--- config.mk ---
export PLATFORM = asap7
export DESIGN_NAME = crossbar_rr_pkt
export DESIGN_NICKNAME = d
export VERILOG_FILES = /design/src/rtl/crossbar_rr_pkt.sv
export SDC_FILE = /design/constraint.sdc
export NUM_CORES = 1
export LEC_CHECK = 0
export BUFFER_PORTS_ARGS = -buffer_cell BUFx2_ASAP7_75t_R
export CORE_MARGIN = 2
export CORE_UTILIZATION = 59
export CORNER = BC
export CTS_CLUSTER_DIAMETER = 50
export DETAILED_ROUTE_END_ITERATION = 16
export PLACE_DENSITY = 0.81
export RECOVER_POWER = 50
export SYNTH_ARGS = -nofsm -noshare
export SYNTH_HDL_FRONTEND = slang
export SYNTH_SLANG_ARGS = --single-unit
--- constraint.sdc ---
# times in ps, capacitances in fF
create_clock -name clk_i -period 424 [get_ports clk_i]
set_input_delay 21.2 -clock clk_i [delete_from_list [all_inputs] [get_ports clk_i]]
set_output_delay 21.2 -clock clk_i [all_outputs]
set_load 5 [all_outputs]
--- src/rtl/crossbar_rr_pkt.sv ---
// -----------------------------------------------------------------------------
// crossbar_rr_pkt
//   Registered PORTS x PORTS packet crossbar with valid/ready handshakes on
//   every port. Each output runs its own round-robin arbiter and holds a
//   wormhole lock from the head flit to the last flit of a packet, so packets
//   are never interleaved on an output. Each output has one register stage,
//   giving a one-cycle latency and up to one flit per cycle per output.
//   Head flits addressed to a non-existent output (dest >= PORTS) are
//   accepted and discarded together with the rest of their packet.
//
// Parameters
//   PORTS   number of input and output ports (>= 2, any value)
//   WIDTH   flit payload width
//   DEST_W  width of destination/source indices (derived, min 1)
//
// Ports
//   clk_i        clock, rising edge
//   rst_n_i      asynchronous active-low reset
//   in_valid_i   per-input flit valid
//   in_data_i    per-input payload
//   in_dest_i    per-input destination output (used on head flits only)
//   in_last_i    per-input last-flit-of-packet flag
//   in_ready_o   per-input accept (flit moves when valid && ready)
//   out_valid_o  per-output registered valid
//   out_data_o   per-output registered payload
//   out_last_o   per-output registered last flag
//   out_src_o    per-output registered source input index
//   out_ready_i  per-output downstream ready
//   drop_o       per-input 1-cycle pulse after a bad-destination head flit
//
// Optional build macro CROSSBAR_RR_PKT_STATS_EN adds:
//   stat_clr_i   synchronous clear of the packet counters (wins over count)
//   stat_pkts_o  per-output saturating 16-bit count of completed packets
// -----------------------------------------------------------------------------
module crossbar_rr_pkt #(
  parameter  int PORTS  = 4,
  parameter  int WIDTH  = 8,
  localparam int DEST_W = (PORTS > 1) ? $clog2(PORTS) : 1
) (
  input  logic                               clk_i,
  input  logic                               rst_n_i,
  input  logic [PORTS-1:0]                   in_valid_i,
  input  logic [PORTS-1:0][WIDTH-1:0]        in_data_i,
  input  logic [PORTS-1:0][DEST_W-1:0]       in_dest_i,
  input  logic [PORTS-1:0]                   in_last_i,
  output logic [PORTS-1:0]                   in_ready_o,
  output logic [PORTS-1:0]                   out_valid_o,
  output logic [PORTS-1:0][WIDTH-1:0]        out_data_o,
  output logic [PORTS-1:0]                   out_last_o,
  output logic [PORTS-1:0][DEST_W-1:0]       out_src_o,
  input  logic [PORTS-1:0]                   out_ready_i,
  output logic [PORTS-1:0]                   drop_o
`ifdef CROSSBAR_RR_PKT_STATS_EN
  ,
  input  logic                               stat_clr_i,
  output logic [PORTS-1:0][15:0]             stat_pkts_o
`endif
);

  localparam int DW1 = DEST_W + 1;

  typedef enum logic {S_IDLE, S_LOCKED} state_t;

  // Per-output state
  state_t                      r_state  [PORTS];
  logic [PORTS-1:0][DEST_W-1:0] r_owner;
  logic [PORTS-1:0][DEST_W-1:0] r_rr_ptr;
  logic [PORTS-1:0]             r_out_valid;
  logic [PORTS-1:0][WIDTH-1:0]  r_out_data;
  logic [PORTS-1:0]             r_out_last;
  logic [PORTS-1:0][DEST_W-1:0] r_out_src;

  // Per-input state
  logic [PORTS-1:0]             r_in_drop;
  logic [PORTS-1:0]             r_drop;

  logic [PORTS-1:0]             w_in_locked;
  logic [PORTS-1:0]             w_dest_bad;
  logic [PORTS-1:0]             w_drop_acc;
  logic [PORTS-1:0][PORTS-1:0]  w_cand;      // [output][input]
  logic [PORTS-1:0]             w_can_load;
  logic [PORTS-1:0]             w_sel_vld;
  logic [PORTS-1:0][DEST_W-1:0] w_sel;
  logic [PORTS-1:0]             w_xfer;
  logic [PORTS-1:0]             w_xfer_last;

  // The extra bit keeps the compare meaningful when PORTS is a power of two.
  function automatic logic f_dest_bad(input logic [DEST_W-1:0] d);
    return ({1'b0, d} >= DW1'(PORTS));
  endfunction

  function automatic logic [DEST_W-1:0] f_wrap_inc(input logic [DEST_W-1:0] v);
    if (int'(v) >= PORTS - 1) return '0;
    return v + DEST_W'(1);
  endfunction

  // An input is locked while some output holds it as wormhole owner.
  always_comb begin
    w_in_locked = '0;
    for (int j = 0; j < PORTS; j++) begin
      for (int i = 0; i < PORTS; i++) begin
        if (r_state[j] == S_LOCKED && r_owner[j] == DEST_W'(i)) w_in_locked[i] = 1'b1;
      end
    end
  end

  always_comb begin
    w_dest_bad = '0;
    w_drop_acc = '0;
    w_cand     = '0;
    for (int i = 0; i < PORTS; i++) begin
      w_dest_bad[i] = f_dest_bad(in_dest_i[i]);
      // Inputs in DROP swallow everything up to the last flit, whatever dest says.
      w_drop_acc[i] = in_valid_i[i] && !w_in_locked[i] && (r_in_drop[i] || w_dest_bad[i]);
      for (int j = 0; j < PORTS; j++) begin
        w_cand[j][i] = in_valid_i[i] && !w_in_locked[i] && !r_in_drop[i] &&
                       !w_dest_bad[i] && (in_dest_i[i] == DEST_W'(j));
      end
    end
  end

  // Per-output selection: the owner when locked, else round-robin from rr_ptr.
  always_comb begin
    int   idx;
    logic found;
    idx         = 0;
    found       = 1'b0;
    w_can_load  = '0;
    w_sel_vld   = '0;
    w_sel       = '0;
    w_xfer      = '0;
    w_xfer_last = '0;
    for (int j = 0; j < PORTS; j++) begin
      w_can_load[j] = !r_out_valid[j] || out_ready_i[j];
      w_sel[j]      = r_owner[j];
      found         = 1'b0;
      if (r_state[j] == S_LOCKED) begin
        found = in_valid_i[r_owner[j]];
      end else begin
        for (int k = 0; k < PORTS; k++) begin
          idx = int'(r_rr_ptr[j]) + k;
          if (idx >= PORTS) idx = idx - PORTS;
          if (!found && w_cand[j][idx]) begin
            w_sel[j] = DEST_W'(idx);
            found    = 1'b1;
          end
        end
      end
      w_sel_vld[j]   = found;
      w_xfer[j]      = found && w_can_load[j];
      w_xfer_last[j] = in_last_i[w_sel[j]];
    end
  end

  always_comb begin
    in_ready_o = w_drop_acc;
    for (int j = 0; j < PORTS; j++) begin
      for (int i = 0; i < PORTS; i++) begin
        if (w_xfer[j] && w_sel[j] == DEST_W'(i)) in_ready_o[i] = 1'b1;
      end
    end
  end

  // ---- output register stage / arbitration and lock state ----
  always_ff @(posedge clk_i or negedge rst_n_i) begin
    if (!rst_n_i) begin
      for (int j = 0; j < PORTS; j++) r_state[j] <= S_IDLE;
      r_owner     <= '0;
      r_rr_ptr    <= '0;
      r_out_valid <= '0;
      r_out_data  <= '0;
      r_out_last  <= '0;
      r_out_src   <= '0;
      r_in_drop   <= '0;
      r_drop      <= '0;
    end else begin
      for (int j = 0; j < PORTS; j++) begin
        if (w_xfer[j]) begin
          r_out_valid[j] <= 1'b1;
          r_out_data[j]  <= in_data_i[w_sel[j]];
          r_out_last[j]  <= w_xfer_last[j];
          r_out_src[j]   <= w_sel[j];
          if (w_xfer_last[j]) begin
            // Pointer moves only when a packet completes.
            r_state[j]  <= S_IDLE;
            r_rr_ptr[j] <= f_wrap_inc(w_sel[j]);
          end else begin
            r_state[j] <= S_LOCKED;
            r_owner[j] <= w_sel[j];
          end
        end else if (out_ready_i[j]) begin
          r_out_valid[j] <= 1'b0;
        end
      end
      for (int i = 0; i < PORTS; i++) begin
        // Pulse only for the head flit; body flits of a dropped packet are silent.
        r_drop[i] <= w_drop_acc[i] && !r_in_drop[i];
        if (w_drop_acc[i]) r_in_drop[i] <= !in_last_i[i];
      end
    end
  end

  assign out_valid_o = r_out_valid;
  assign out_data_o  = r_out_data;
  assign out_last_o  = r_out_last;
  assign out_src_o   = r_out_src;
  assign drop_o      = r_drop;

`ifdef CROSSBAR_RR_PKT_STATS_EN
  logic [PORTS-1:0][15:0] r_stat_pkts;

  always_ff @(posedge clk_i or negedge rst_n_i) begin
    if (!rst_n_i) begin
      r_stat_pkts <= '0;
    end else if (stat_clr_i) begin
      r_stat_pkts <= '0;
    end else begin
      for (int j = 0; j < PORTS; j++) begin
        if (w_xfer[j] && w_xfer_last[j] && r_stat_pkts[j] != 16'hFFFF)
          r_stat_pkts[j] <= r_stat_pkts[j] + 16'd1;
      end
    end
  end

  assign stat_pkts_o = r_stat_pkts;
`endif

endmodule

* Word-level counts from Yosys, hierarchy flattened
Cells that the tools add are included.
W data, S select, Z words.
** Word-level totals
- Bits of input ports :: 54
- Logic and storage cells :: 505
- Flip-flop bits (word level) :: 76
** Cells by class
- $lt $le $gt $ge :: 44
- Add/sub/neg operators :: 32
- Reduce and logical (&&, ||, !) cells :: 136
- Equal/unequal tests :: 36
- Bitwise logic cells :: 4
- Multiplexer cells :: 220
** Operators with widths (count)
- $mux W32 :: 32
- $lt A32 B4 Y1 const B :: 16
- $mux W1 :: 128
- $logic_and A1 B1 Y1 :: 80
- $bmux W8 S2 :: 4
- $mux W2 :: 28
- $bmux W1 S2 :: 24
- $eq A2 B2 Y1 const B :: 24
- $sub A3 B3 Y4 const B :: 12
- $ge A3 B3 Y1 const B :: 12
- $mux W8 :: 4
- $logic_not A1 Y1 :: 28
- $add A2 B2 Y3 const B :: 8
- $eq A2 B1 Y1 const B :: 12
- $logic_not A2 Y1 :: 12
- $lt A2 B3 Y1 const B :: 8
- $reduce_and A2 Y1 :: 8
- $sub A2 B3 Y4 const B :: 4
- $add A2 B1 Y3 const B :: 4
- $ge A2 B3 Y1 const B :: 4
- $add A2 B1 Y2 const B :: 4
- $ge A2 B2 Y1 const B :: 4
- $reduce_bool A2 Y1 :: 4
- $logic_or A1 B1 Y1 :: 4
- $not A1 Y1 :: 4

* Depth between registers and ports, before layout
Gate-level depths: netlist of run 1.
- Depth after elaboration :: 33
- Gate-level depth with buffers :: 16
- Mapped depth without buffers :: 11

* Worst setup path before layout of run 1
Ideal clock, no wire load.
- Path kind :: register -> output
- Start :: reg r_owner[6] in the netlist's numbering
- End :: out in_ready_o[3]
- Cell stages (with the launch flop) :: 15
- Setup slack :: 35.9 ps
- Required time :: 402.8 ps
- Arrival :: 366.9 ps
- Cell sequence :: DFFASRHQNx1 -> BUFx2 -> INVx1 -> AO33x2 -> OR5x1 -> OA211x2 -> OAI21x1 -> AND4x1 -> BUFx2 -> OAI22x1 -> OR2x2 -> BUFx3 -> BUFx3 -> AO32x1 -> OR4x1
** On the way
- Word-level cells in the longest chain between the ends :: 30
- Elaborated cells between the ends (all ways) :: 183
- Those cells by class :: eq/ne: 7; mux: 110; reduce/logical: 66
** Ends and longest elaborated chain
- from (decl) :: line 66 : logic [PORTS-1:0][DEST_W-1:0] r_owner;
- from (signal, indexed assignment) :: line 189 : r_owner[j] <= w_sel[j];
- $eq A2 B1 Y1, or another cell as far along :: line 102 : if (r_state[j] == S_LOCKED && r_owner[j] == DEST_W'(i)) w_in_locked[i] = 1'b1;
- $logic_and A1 B1 Y1 :: line 102
- $mux W1 :: line 102
- $logic_not A1 Y1 (on tied branches) :: line 116, 114
- $logic_and A1 B1 Y1 (on tied branches) :: line 116, 114
- $logic_and A1 B1 Y1 :: line 116 : w_cand[j][i] = in_valid_i[i] && !w_in_locked[i] && !r_in_drop[i] &&
- $logic_and A1 B1 Y1 :: line 117 : !w_dest_bad[i] && (in_dest_i[i] == DEST_W'(j));
- $bmux W1 S2 :: line 143 : if (!found && w_cand[j][idx]) begin
- [... 12 more ...]
- $logic_not A1 Y1 :: line 143
- $logic_and A1 B1 Y1 :: line 143
- $mux W2 / $mux W1 (equally long branches) :: line 143
- $mux W2 / $mux W1 (equally long branches) :: line 137 : if (r_state[j] == S_LOCKED) begin
- $eq A2 B2 Y1 / $logic_and A1 B1 Y1 (equally long branches) :: line 159, 150
- $logic_and A1 B1 Y1 :: line 159 : if (w_xfer[j] && w_sel[j] == DEST_W'(i)) in_ready_o[i] = 1'b1;
- $mux W1 (3 in a row) :: line 159
- $mux W1 (*) :: line 159
- to (decl) :: line 46 : output logic [PORTS-1:0] in_ready_o,
Mark *: on every way between the ends. The rest lies on a longest branch, timed or not. The select of a mux whose other input is x is not followed.

* Worst setup path after layout of run 1
- Start :: reg r_state[1] in the netlist's numbering
- End :: out in_ready_o[0]
** On the way
- Word-level cells in the longest chain between the ends :: 30
- Elaborated cells between the ends (all ways) :: 181
- Those cells by class :: mux: 112; reduce/logical: 69
** Ends and longest elaborated chain
- from (decl) :: line 65 : state_t r_state [PORTS];
- from (signal, indexed assignment) :: line 185 : r_state[j] <= S_IDLE;
- from (signal, indexed assignment) :: line 188 : r_state[j] <= S_LOCKED;
- $logic_and A1 B1 Y1 :: line 102
- $mux W1 (2 in a row) :: line 102
- $logic_not A1 Y1 (on tied branches) :: line 114, 116
- $logic_and A1 B1 Y1 (on tied branches) :: line 114, 116
- $logic_and A1 B1 Y1 :: line 116
- $logic_and A1 B1 Y1 :: line 117
- $bmux W1 S2 :: line 143
- $mux W1 (not written as such) (2 in a row) :: line 143
- [... 10 more ...]
- $logic_not A1 Y1 :: line 143
- $logic_and A1 B1 Y1 :: line 143
- $mux W2 / $mux W1 (equally long branches) :: line 143
- $mux W2 / $mux W1 (equally long branches) :: line 137
- $logic_not A2 Y1 / $logic_and A1 B1 Y1 (equally long branches) :: line 159, 150
- $logic_and A1 B1 Y1 :: line 159
- $mux W1 (3 in a row) :: line 159
- $mux W1 (*) :: line 159
Marked as above.

==> summary.md, run 1 <==
| Metric | Value |
|---|---|
| Largest net degree at the start of global routing | 73 |
| Reg2Reg Setup Slack | 28 ps |
| CP startpoint kind | register |
| CP Capture Type | output pin |
| Slew HR | 0.249 |
| Syn. warnings | 1 |
| Setup TNS Final | 0 ps |
| Fin nets | 1133 |
| PwrDens | 26500 nW/µm² |
| Final period util | 0.986 |
| Post-route DRC | 0 |
| Worst Hold Path EP | out_valid_o[0] |
| Total global-route track usage | 0.114 |
| Crit path DAT | 397 ps |
| Worst clock skew | 3.64 ps |
| R2r endpoint | out_last_o[0] |
| Via density | 8.29 |
| GRT overflow | 0 |
| Actual slew at the worst max-slew pin | 240 ps |
| Final count of negative-setup-slack endpoints | 0 |
| Total CTS buffers | 9 |
| Seq cells post-synth | 72 |
| Antenna-violating nets left | 0 |
| Adder-cell share of the synthesized area | 0 |
| Setup CP Type | register to output pin |
| Setup WS post-layout | 5.98 ps |
| Number of global-route vias before repair | 8299 |
| Yosys cell types | 47 |
| Effective utilization at floorplan | 0.603 |
| F_max | 2.39 GHz |
| Compound-Gate Fraction of Synth Area | 0.327 |
| Number of I/O port buffers | 105 |
| Area Overhead vs Synth | 19.7% |
| Max IR drop VDD | 7.00 mV |
| Final WL | 2940 µm |
| DIE AREA | 295 µm² |
| Die width | 17.2 µm |
| First-iteration detailed-routing DRC count | 415 |
| Die height | 17.2 µm |
| Hold path depth | 4 |
| Max-cap violations | 0 |
| Top_reg_cell synth | DFFASRHQNx1 |
| CP Launch Point | r_state[1] |
| Clock Latency Late Sink | 49 ps |
| Num ports | 110 |
| Synthesized area | 102 µm² |
| Clk buf depth | 2 |
| Simple-Gate Fraction of Synth Area | 0.304 |
| Root buffer cell | BUFx4 |
| Crit path max fanout | 5 |
| CP required | 403 ps |
| Register area share after synthesis | 0.266 |
| Crit path time final | 418 ps |
| Core area | 170 µm² |
| Routed vias | 9777 |
| Post-synth ARST share | 1.00 |
| Share of layout cells above drive strength 1 | 0.397 |
| Path depth of the worst reg2reg path | 15 |
| Global-route wire length before repair | 4400 µm |
| Static Leak | 69.9 nW |
| CTS Sinks | 72 |
| HP Class | input port to register |
| FF-to-FF Start | r_state[1] |
| CTS tree | built |
| Antenna cells | 0 |
| Hold wc startpoint | out_ready_i[0] |
| Hold Fails Final Rpt | 0 |
| Gate Count Post-Synth | 849 |
| Clock-pin slew on the worst setup and hold paths | 18 ps |
| H-Tree Depth | 3 |
| Status | completed |
| Slew Viols, Final | 0 |
| # fillers | 901 |
| Drt first pass iters | 4 |
| Unrepaired setup endpoints after global routing | no |
| Dpl hpwl | 2210 µm |
| Row cnt | 48 |
| Average size of a mapped cell | 0.121 µm² |
| Placer Congestion | 0.659 |
| Pre-CTS setup slack | 13.3 ps |
| Largest family of logic cells by synthesized area | compound AO/OA/AOI/OAI gates |
| WL/cell | 2.49 µm |
| Xor-xnor portion of the synthesized cell area | 0.00939 |
[worst max-delay path, cell delays in order, from the launching register on]
cell	delay, ps
DFFASRHQNx1	60
NOR2x1	20
AO221x1	26
OR5x2	42
OA211x2	32
AO22x2	21
OA211x2	22
OR4x2	39
AND3x4	25
AO21x1	16
OR3x1	20
BUFx2	20
[metrics by stage]
step                       util  instance area (µm²)  hold WS, ps  power (mW)  cells
after floorplan               -                  106         4.30        2.52    923
after global placement    0.671                  114         30.3        2.84   1098
after CTS                 0.705                  120        0.518        3.13   1156
final                     0.721                  123         1.25        3.25   1179
after global routing      0.721                  123        0.362        3.34   1179
after detailed placement  0.671                  114         30.5        2.85   1098
[layout make-up]
class                      count  area [µm²]  share of cell area
clock inverter                 3       0.292             0.00238
sequential                    72        27.3               0.222
timing repair buffer         207        16.5               0.135
clock buffer                  12        1.50              0.0122
inverter                      98        4.34              0.0354
multi-input combinational    615        66.6               0.543
tap                           96        2.80              0.0228
tie                           76        3.32              0.0271
[cells in the mapped netlist (all sizes together) (6+ instances only)]
cell / number / area, µm²
AND2: 75 / 6.56
AND3: 42 / 3.67
AND4: 21 / 2.14
AND5: 9 / 1.05
AO21: 59 / 5.16
AO221: 20 / 2.92
AO32: 31 / 3.63
AOI21: 15 / 1.75
AOI211: 14 / 2.45
AOI22: 14 / 2.04
BUF: 62 / 5.16
DFFASRHQN: 72 / 27.3
INV: 98 / 4.30
NAND2: 61 / 5.34
NAND3: 8 / 1.28
NOR2: 36 / 3.27
OA21: 28 / 2.86
OA211: 37 / 4.32
OAI21: 27 / 3.15
OR2: 15 / 1.40
OR3: 43 / 3.76
OR4: 15 / 1.53
OR5: 6 / 0.714
[cell families after synthesis]
group | count (synthesis)
other | 2
DFF | 72
xor gates and xnor gates | 6
and+or+nand+nor | 334
AOI/OAI and AO/OA | 275
buffers and inverters | 160
[power by group]
part	leakage, nW	internal [mW]	switching [mW]
combinational	60.0	1.14	1.36
sequential	8.52	0.449	0.105
clock	1.45	0.0929	0.101
[per-layer routing]
metal	track usage	wire, µm	vias to the layer above
M1	-	-	3484
M2	0.258	901	5113
M3	0.215	1350	1039
M4	0.0368	513	139
M5	0.0452	169	2
M6	0	3	0
M7	0	0	-
[what timing repair did]
item / CTS / global route
endpoints found under the setup margin: 4 / 4
resized for setup: 8 / 18
hold buffers: 23 / 2
setup buffers: 20 / 21
pin swaps: 5 / 15
hold endpoints to repair: 21 / 2
[sequential cells by signal, summed over array words and instances, names as in the netlist]
signal	flops
out_last_o	4
r_rr_ptr	8
out_data_o	32
out_src_o	8
r_owner	8
out_valid_o	4
r_in_drop	4
r_state	4
[cell usage in the layout (no fill, tap or decap), drive strengths merged, types with 2 or more instances in the layout]
cell type,n
OA22,2
AO222,5
OR4,15
NOR3,3
AND3,42
AND5,9
OA21,28
AOI21,15
AO22,4
AO211,2
BUF,219
NAND3,8
OA211,37
AND4,21
AOI22,14
AO33,3
AO32,31
AO21,59
DFFASRHQN,72
AO221,20
AOI221,3
XNOR2,5
NAND2,61
TIEHI,72
INV,101
OR5,6
AND2,75
NOR2,36
OA33,5
OAI21,27
OA31,4
OR3,43
AOI211,14
OR2,15
TIELO,4
[worst max path at each step]
stage | to | cells after the start
2_1_floorplan | in_ready_o[3] | 14
3_3_place_gp | in_ready_o[1] | 12
3_5_place_dp | in_ready_o[1] | 12
4_1_cts | in_ready_o[0] | 12
5_1_grt | in_ready_o[1] | 14
6_report | in_ready_o[0] | 11
No activity file was read; power rests on OpenSTA's default activity.
==> run 2, diff against run 1 <==
--- a/config.mk
+++ b/config.mk
@@ -7,11 +7,11 @@
 export LEC_CHECK = 0
 export BUFFER_PORTS_ARGS = -buffer_cell BUFx2_ASAP7_75t_R
 export CORE_MARGIN = 2
-export CORE_UTILIZATION = 59
+export CORE_UTILIZATION = 41
 export CORNER = BC
 export CTS_CLUSTER_DIAMETER = 50
 export DETAILED_ROUTE_END_ITERATION = 16
-export PLACE_DENSITY = 0.81
+export PLACE_DENSITY = 0.6
 export RECOVER_POWER = 50
 export SYNTH_ARGS = -nofsm -noshare
 export SYNTH_HDL_FRONTEND = slang
==> summary.md, run 2 (synthesis gave the netlist of run 1 again) <==
| Metric | Value |
|---|---|
| Routed length on M4 | 426 µm |
| Final WL | 3260 µm |
| Fin nets | 1152 |
| Area Overhead vs Synth | 21.9% |
| Power after layout | 3.27 mW |
| Die width | 19.8 µm |
| Reg2Reg Setup Slack | 40 ps |
| Worst clock skew | 4.11 ps |
| # placed instances | 1120 |
| Post-route DRC | 0 |
| CP most frequent cell | BUFx3 |
| Setup CP Type | register to output pin |
| Max stage delay cell, worst path | DFFASRHQNx1 |
| Number of global-route vias before repair | 8329 |
| GRT overflow | 0 |
| Hold wc startpoint | out_ready_i[0] |
| Via density | 7.95 |
| DR WL M3 | 1470 µm |
| Total CTS buffers | 9 |
| Largest net degree at the start of global routing | 44 |
| Gate power share | 0.776 |
| Core area | 242 µm² |
| HP Class | input port to register |
| FF-to-FF Start | r_owner[4] |
| Most frequent cells in the layout | 139 x BUFx2, 95 x INVx1, 82 x BUFx3 |
| Antenna-violating nets left | 0 |
| Max IR drop VDD | 8.80 mV |
| Slowest stage delay, CP | 58 ps |
| Clock power frac | 0.057 |
| Clock-pin slew on the worst setup and hold paths | 18 ps |
| Hold Fails Final Rpt | 0 |
| R2r endpoint | out_data_o[7] |
| Int Power | 1.68 mW |
| Slew HR | 0.487 |
| Net Sw Frac | 0.487 |
| Root buffer cell | BUFx4 |
| CP Capture Type | output pin |
| Worst hold margin | 1.25 ps |
| CTS tree | built |
| CTS Sinks | 72 |
| Wl on M2 | 1180 µm |
| Unrepaired setup endpoints after global routing | yes |
| Num ports | 110 |
| First-iteration detailed-routing DRC count | 265 |
| Number of I/O port buffers | 105 |
| Clock Latency Late Sink | 50 ps |
| WL/cell | 2.68 µm |
| Crit path DAT | 399 ps |
| Actual slew at the worst max-slew pin | 164 ps |
| Status | completed |
| PwrDens | 26200 nW/µm² |
| Pre-CTS setup slack | 26.4 ps |
| Effective utilization at floorplan | 0.424 |
| Global-route wire length before repair | 4780 µm |
| CP startpoint kind | register |
| Max-cap violations | 0 |
| Placer Congestion | 0.588 |
| Routed vias | 9678 |
| Hold path depth | 4 |
| Drt first pass iters | 5 |
| Antenna cells | 0 |
| Path depth of the worst reg2reg path | 14 |
| Static Leak | 71.1 nW |
| Row cnt | 57 |
| Worst Hold Path EP | out_valid_o[0] |
| CP Cell Sequence | BUFx3, AO32x1, OR5x2, BUFx3, AND2x2, OR3x1, AO32x1, OR4x2, AND3x4, AO21x1, OR3x1, BUFx3 |
| Max reg flops | 32 |
| Total global-route track usage | 0.0963 |
| Psw | 1.59 mW |
| Final count of negative-setup-slack endpoints | 0 |
| Slew Viols, Final | 0 |
| Setup WS post-layout | 4.13 ps |
| CP required | 403 ps |
| F_max | 2.38 GHz |
| Final std cells w/o fill | 1217 |
| DIE AREA | 392 µm² |
| # fillers | 1408 |
| Crit path max fanout | 5 |
| Clk buf depth | 2 |
| Setup TNS Final | 0 ps |
| Most common cell after layout, fill and taps aside | BUFx2 |
| Final period util | 0.990 |
| Share of layout cells above drive strength 1 | 0.410 |
| Die height | 19.8 µm |
| H-Tree Depth | 3 |
| Crit path time final | 420 ps |
| Dpl hpwl | 2510 µm |
| Power share of the sequential group | 0.167 |
==> run 2: per-layer routing <==
layer,share of wire,up-vias,GRT usage
M1,-,3524,-
M2,0.36,5214,0.230
M3,0.45,820,0.181
M4,0.13,118,0.0298
M5,0.053,2,0.0313
M6,0.00031,0,0
M7,0,-,0
==> run 2: worst max-delay path by stage <==
stage          cells past startpoint  slack, ps        from       endpoint
6_report                          12          4  r_owner[0]  in_ready_o[0]
5_1_grt                           12         -3  r_owner[0]  in_ready_o[0]
4_1_cts                           11       0.01  r_owner[4]  in_ready_o[0]
3_5_place_dp                      12         26  r_owner[4]    r_rr_ptr[2]
3_3_place_gp                      12         30  r_owner[4]    r_rr_ptr[2]
2_1_floorplan                     14         36  r_owner[6]  in_ready_o[3]
==> run 2: final cells by class <==
type / count / area, µm² / area share
multi-input combinational: 615 / 66.9 / 0.535
sequential: 72 / 27.3 / 0.218
timing repair buffer: 226 / 18.1 / 0.145
inverter: 98 / 4.33 / 0.0347
tap: 114 / 3.32 / 0.0266
tie: 76 / 3.32 / 0.0266
clock buffer: 11 / 1.22 / 0.00980
clock inverter: 5 / 0.467 / 0.00373
==> run 2: power by group through the flow <==
stage               Combinational, mW  Sequential (mW)  Clock, mW
finish                           2.54            0.545      0.186
global route                     2.62            0.553      0.195
CTS                              2.41            0.548      0.187
detailed placement               2.30            0.576          0
global placement                 2.30            0.575          0
floorplan                        2.00            0.520          0
==> run 2: per-stage QoR <==
stage                     utilization  cell area [µm²]
after global placement          0.476              115
final                           0.517              125
after global routing            0.517              125
after floorplan                     -              106
after CTS                       0.503              122
after detailed placement        0.476              115
==> run 2: worst max-delay path, delay by kind of cell (launching register included) <==
| kind | cells | cell delay (ps) |
|---|---|---|
| flip-flops | 1 | 58 |
| buffers and inverters | 3 | 59 |
| AO/OA/AOI/OAI | 3 | 62 |
| AND/OR/NAND/NOR | 6 | 166 |
==> run 2: what timing repair did <==
item	4_1_cts	5_1_grt
resized for setup	10	16
endpoints found under the hold margin	22	0
setup endpoints to repair	4	4
setup buffers	18	29
pin swaps	2	17
hold buffers	34	0
==> run 3, diff against run 2 <==
==> constraint.sdc (replaced) <==
# times in ps, capacitances in fF
create_clock -name clk_i -period 545 [get_ports clk_i]
set_input_delay 27.25 -clock clk_i [delete_from_list [all_inputs] [get_ports clk_i]]
set_output_delay 27.25 -clock clk_i [all_outputs]
set_load 5 [all_outputs]
==> summary.md, run 3 (synthesis gave the netlist of run 1 again) <==
| Metric | Value |
|---|---|
| Core area | 242 µm² |
| Unrepaired setup endpoints after global routing | no |
| Total setup buffers inserted after CTS | 0 |
| Number of gates resized after CTS | 0 |
| Dpl hpwl | 2400 µm |
| F_max | 1.93 GHz |
| Post-route DRC | 0 |
| Final WL | 3140 µm |
| Static Leak | 62.2 nW |
| CTS Sinks | 72 |
| Crit path time final | 518 ps |
| Most frequent cells in the layout | 128 x BUFx2, 97 x INVx1, 75 x AND2x2 |
| Hold Fails Final Rpt | 0 |
| Routed vias | 9378 |
| Die width | 19.8 µm |
| Final design utilization | 0.477 |
| Total global-route track usage | 0.0928 |
| Max IR drop VDD | 7.92 mV |
| Setup WS post-layout | 26.7 ps |
| Area Overhead vs Synth | 12.5% |
| Reg2Reg Setup Slack | 97 ps |
| GR Util M3 | 0.174 |
| Max-cap violations | 0 |
| Final period util | 0.951 |
| Slew HR | 0.538 |
| Fin nets | 1056 |
| Max reg flops | 32 |
| Drt first pass iters | 4 |
| GRT overflow | 0 |
| GR Util M4 | 0.0301 |
| Number of I/O port buffers | 105 |
| Worst clock skew | 3.80 ps |
| H-Tree Depth | 3 |
| Slowest stage delay, CP | 73 ps |
| CP Capture Type | output pin |
| Clock-pin slew on the worst setup and hold paths | 21 ps |
| Pre-CTS setup slack | 84.9 ps |
| PwrDens | 20100 nW/µm² |
| Post-Place Cell Area | 112 µm² |
| Effective utilization at floorplan | 0.424 |
| Actual slew at the worst max-slew pin | 148 ps |
| Final count of negative-setup-slack endpoints | 0 |
| Global-route wire length before repair | 4620 µm |
| CP required | 518 ps |
| DIE AREA | 392 µm² |
| CP startpoint kind | register |
| Crit path DAT | 491 ps |
| Hold-fix buffers, CTS | 21 |
| Share of layout cells above drive strength 1 | 0.334 |
| Total CTS buffers | 9 |
| Antenna-violating nets left | 0 |
| Number of global-route vias before repair | 7971 |
| Row cnt | 57 |
| Num ports | 110 |
| Busiest grt layer | M2 |
| WL/cell | 2.80 µm |
| Slew Viols, Final | 0 |
| Largest net degree at the start of global routing | 39 |
| Die height | 19.8 µm |
| Via density | 8.37 |
| First-iteration detailed-routing DRC count | 374 |
| DR WL M3 | 1410 µm |
| Placer Congestion | 0.596 |
| GR Util M2 | 0.220 |
| Setup CP Type | register to output pin |
| Clock Latency Late Sink | 50 ps |
| Post-route cell area | 115 µm² |
| Setup TNS Final | 0 ps |
| Antenna cells | 0 |
| Crit path max fanout | 13 |
| Status | completed |
| Most common cell after layout, fill and taps aside | BUFx2 |
| Wl on M2 | 1180 µm |
| Root buffer cell | BUFx4 |
| CTS tree | built |
| Clk buf depth | 2 |
| HP Class | input port to async pin |
| Max stage delay cell, worst path | DFFASRHQNx1 |
| Routed length on M4 | 369 µm |
| CP Cell Sequence | INVx1, AO33x2, OR4x1, OA211x2, AO22x2, OA211x2, OR4x1, BUFx3, AND3x1, AO21x1, OR3x1, BUFx2 |
| Worst hold margin | 1.37 ps |
## run 3: critical path, delay by kind of cell (launching register included)
kind,cells,cell delay (ps)
compound gates,5,136
buf+inv,3,88
flops,1,73
simple gates,4,134
## run 3: cell type report
| type | instances | area [µm²] |
|---|---|---|
| clock buffer | 11 | 1.22 |
| clock inverter | 5 | 0.671 |
| fill | 1349 | 127 |
| inverter | 98 | 4.30 |
| multi-input combinational | 615 | 65.7 |
| sequential | 72 | 27.3 |
| tap | 114 | 3.32 |
| tie | 76 | 3.32 |
| timing repair buffer | 130 | 9.52 |
## run 3: final timing paths
check,startpoint,end,depth (start not counted)
setup / recovery,r_state[0],in_ready_o[0],12
hold / removal,rst_n_i,r_rr_ptr[3],2
setup reg to reg,r_state[0],r_rr_ptr[2],12
hold reg to reg,out_data_o[20],out_data_o[20],1
max in group asynchronous,rst_n_i,out_src_o[5],3
min in group clk_i,in_data_i[22],out_data_o[30],3
## run 3: power breakdown
| part | internal [mW] | switching [mW] | total, mW |
|---|---|---|---|
| registers | 0.349 | 0.142 | 0.491 |
| logic | 0.729 | 0.950 | 1.68 |
| clock network | 0.0606 | 0.0861 | 0.147 |
## run 3: per-layer routing
metal  part of all wire  vias up
M1                    -     3332
M2                 0.38     5158
M3                 0.45      753
M4                 0.12      131
M5                0.059        4
M6              0.00032        0
M7                    0        -
## run 3: stage by stage
stage               std cells  power [mW]
floorplan                 923        1.96
global placement         1084        2.16
detailed placement       1084        2.16
CTS                      1121        2.31
global route             1121        2.39
finish                   1121        2.32
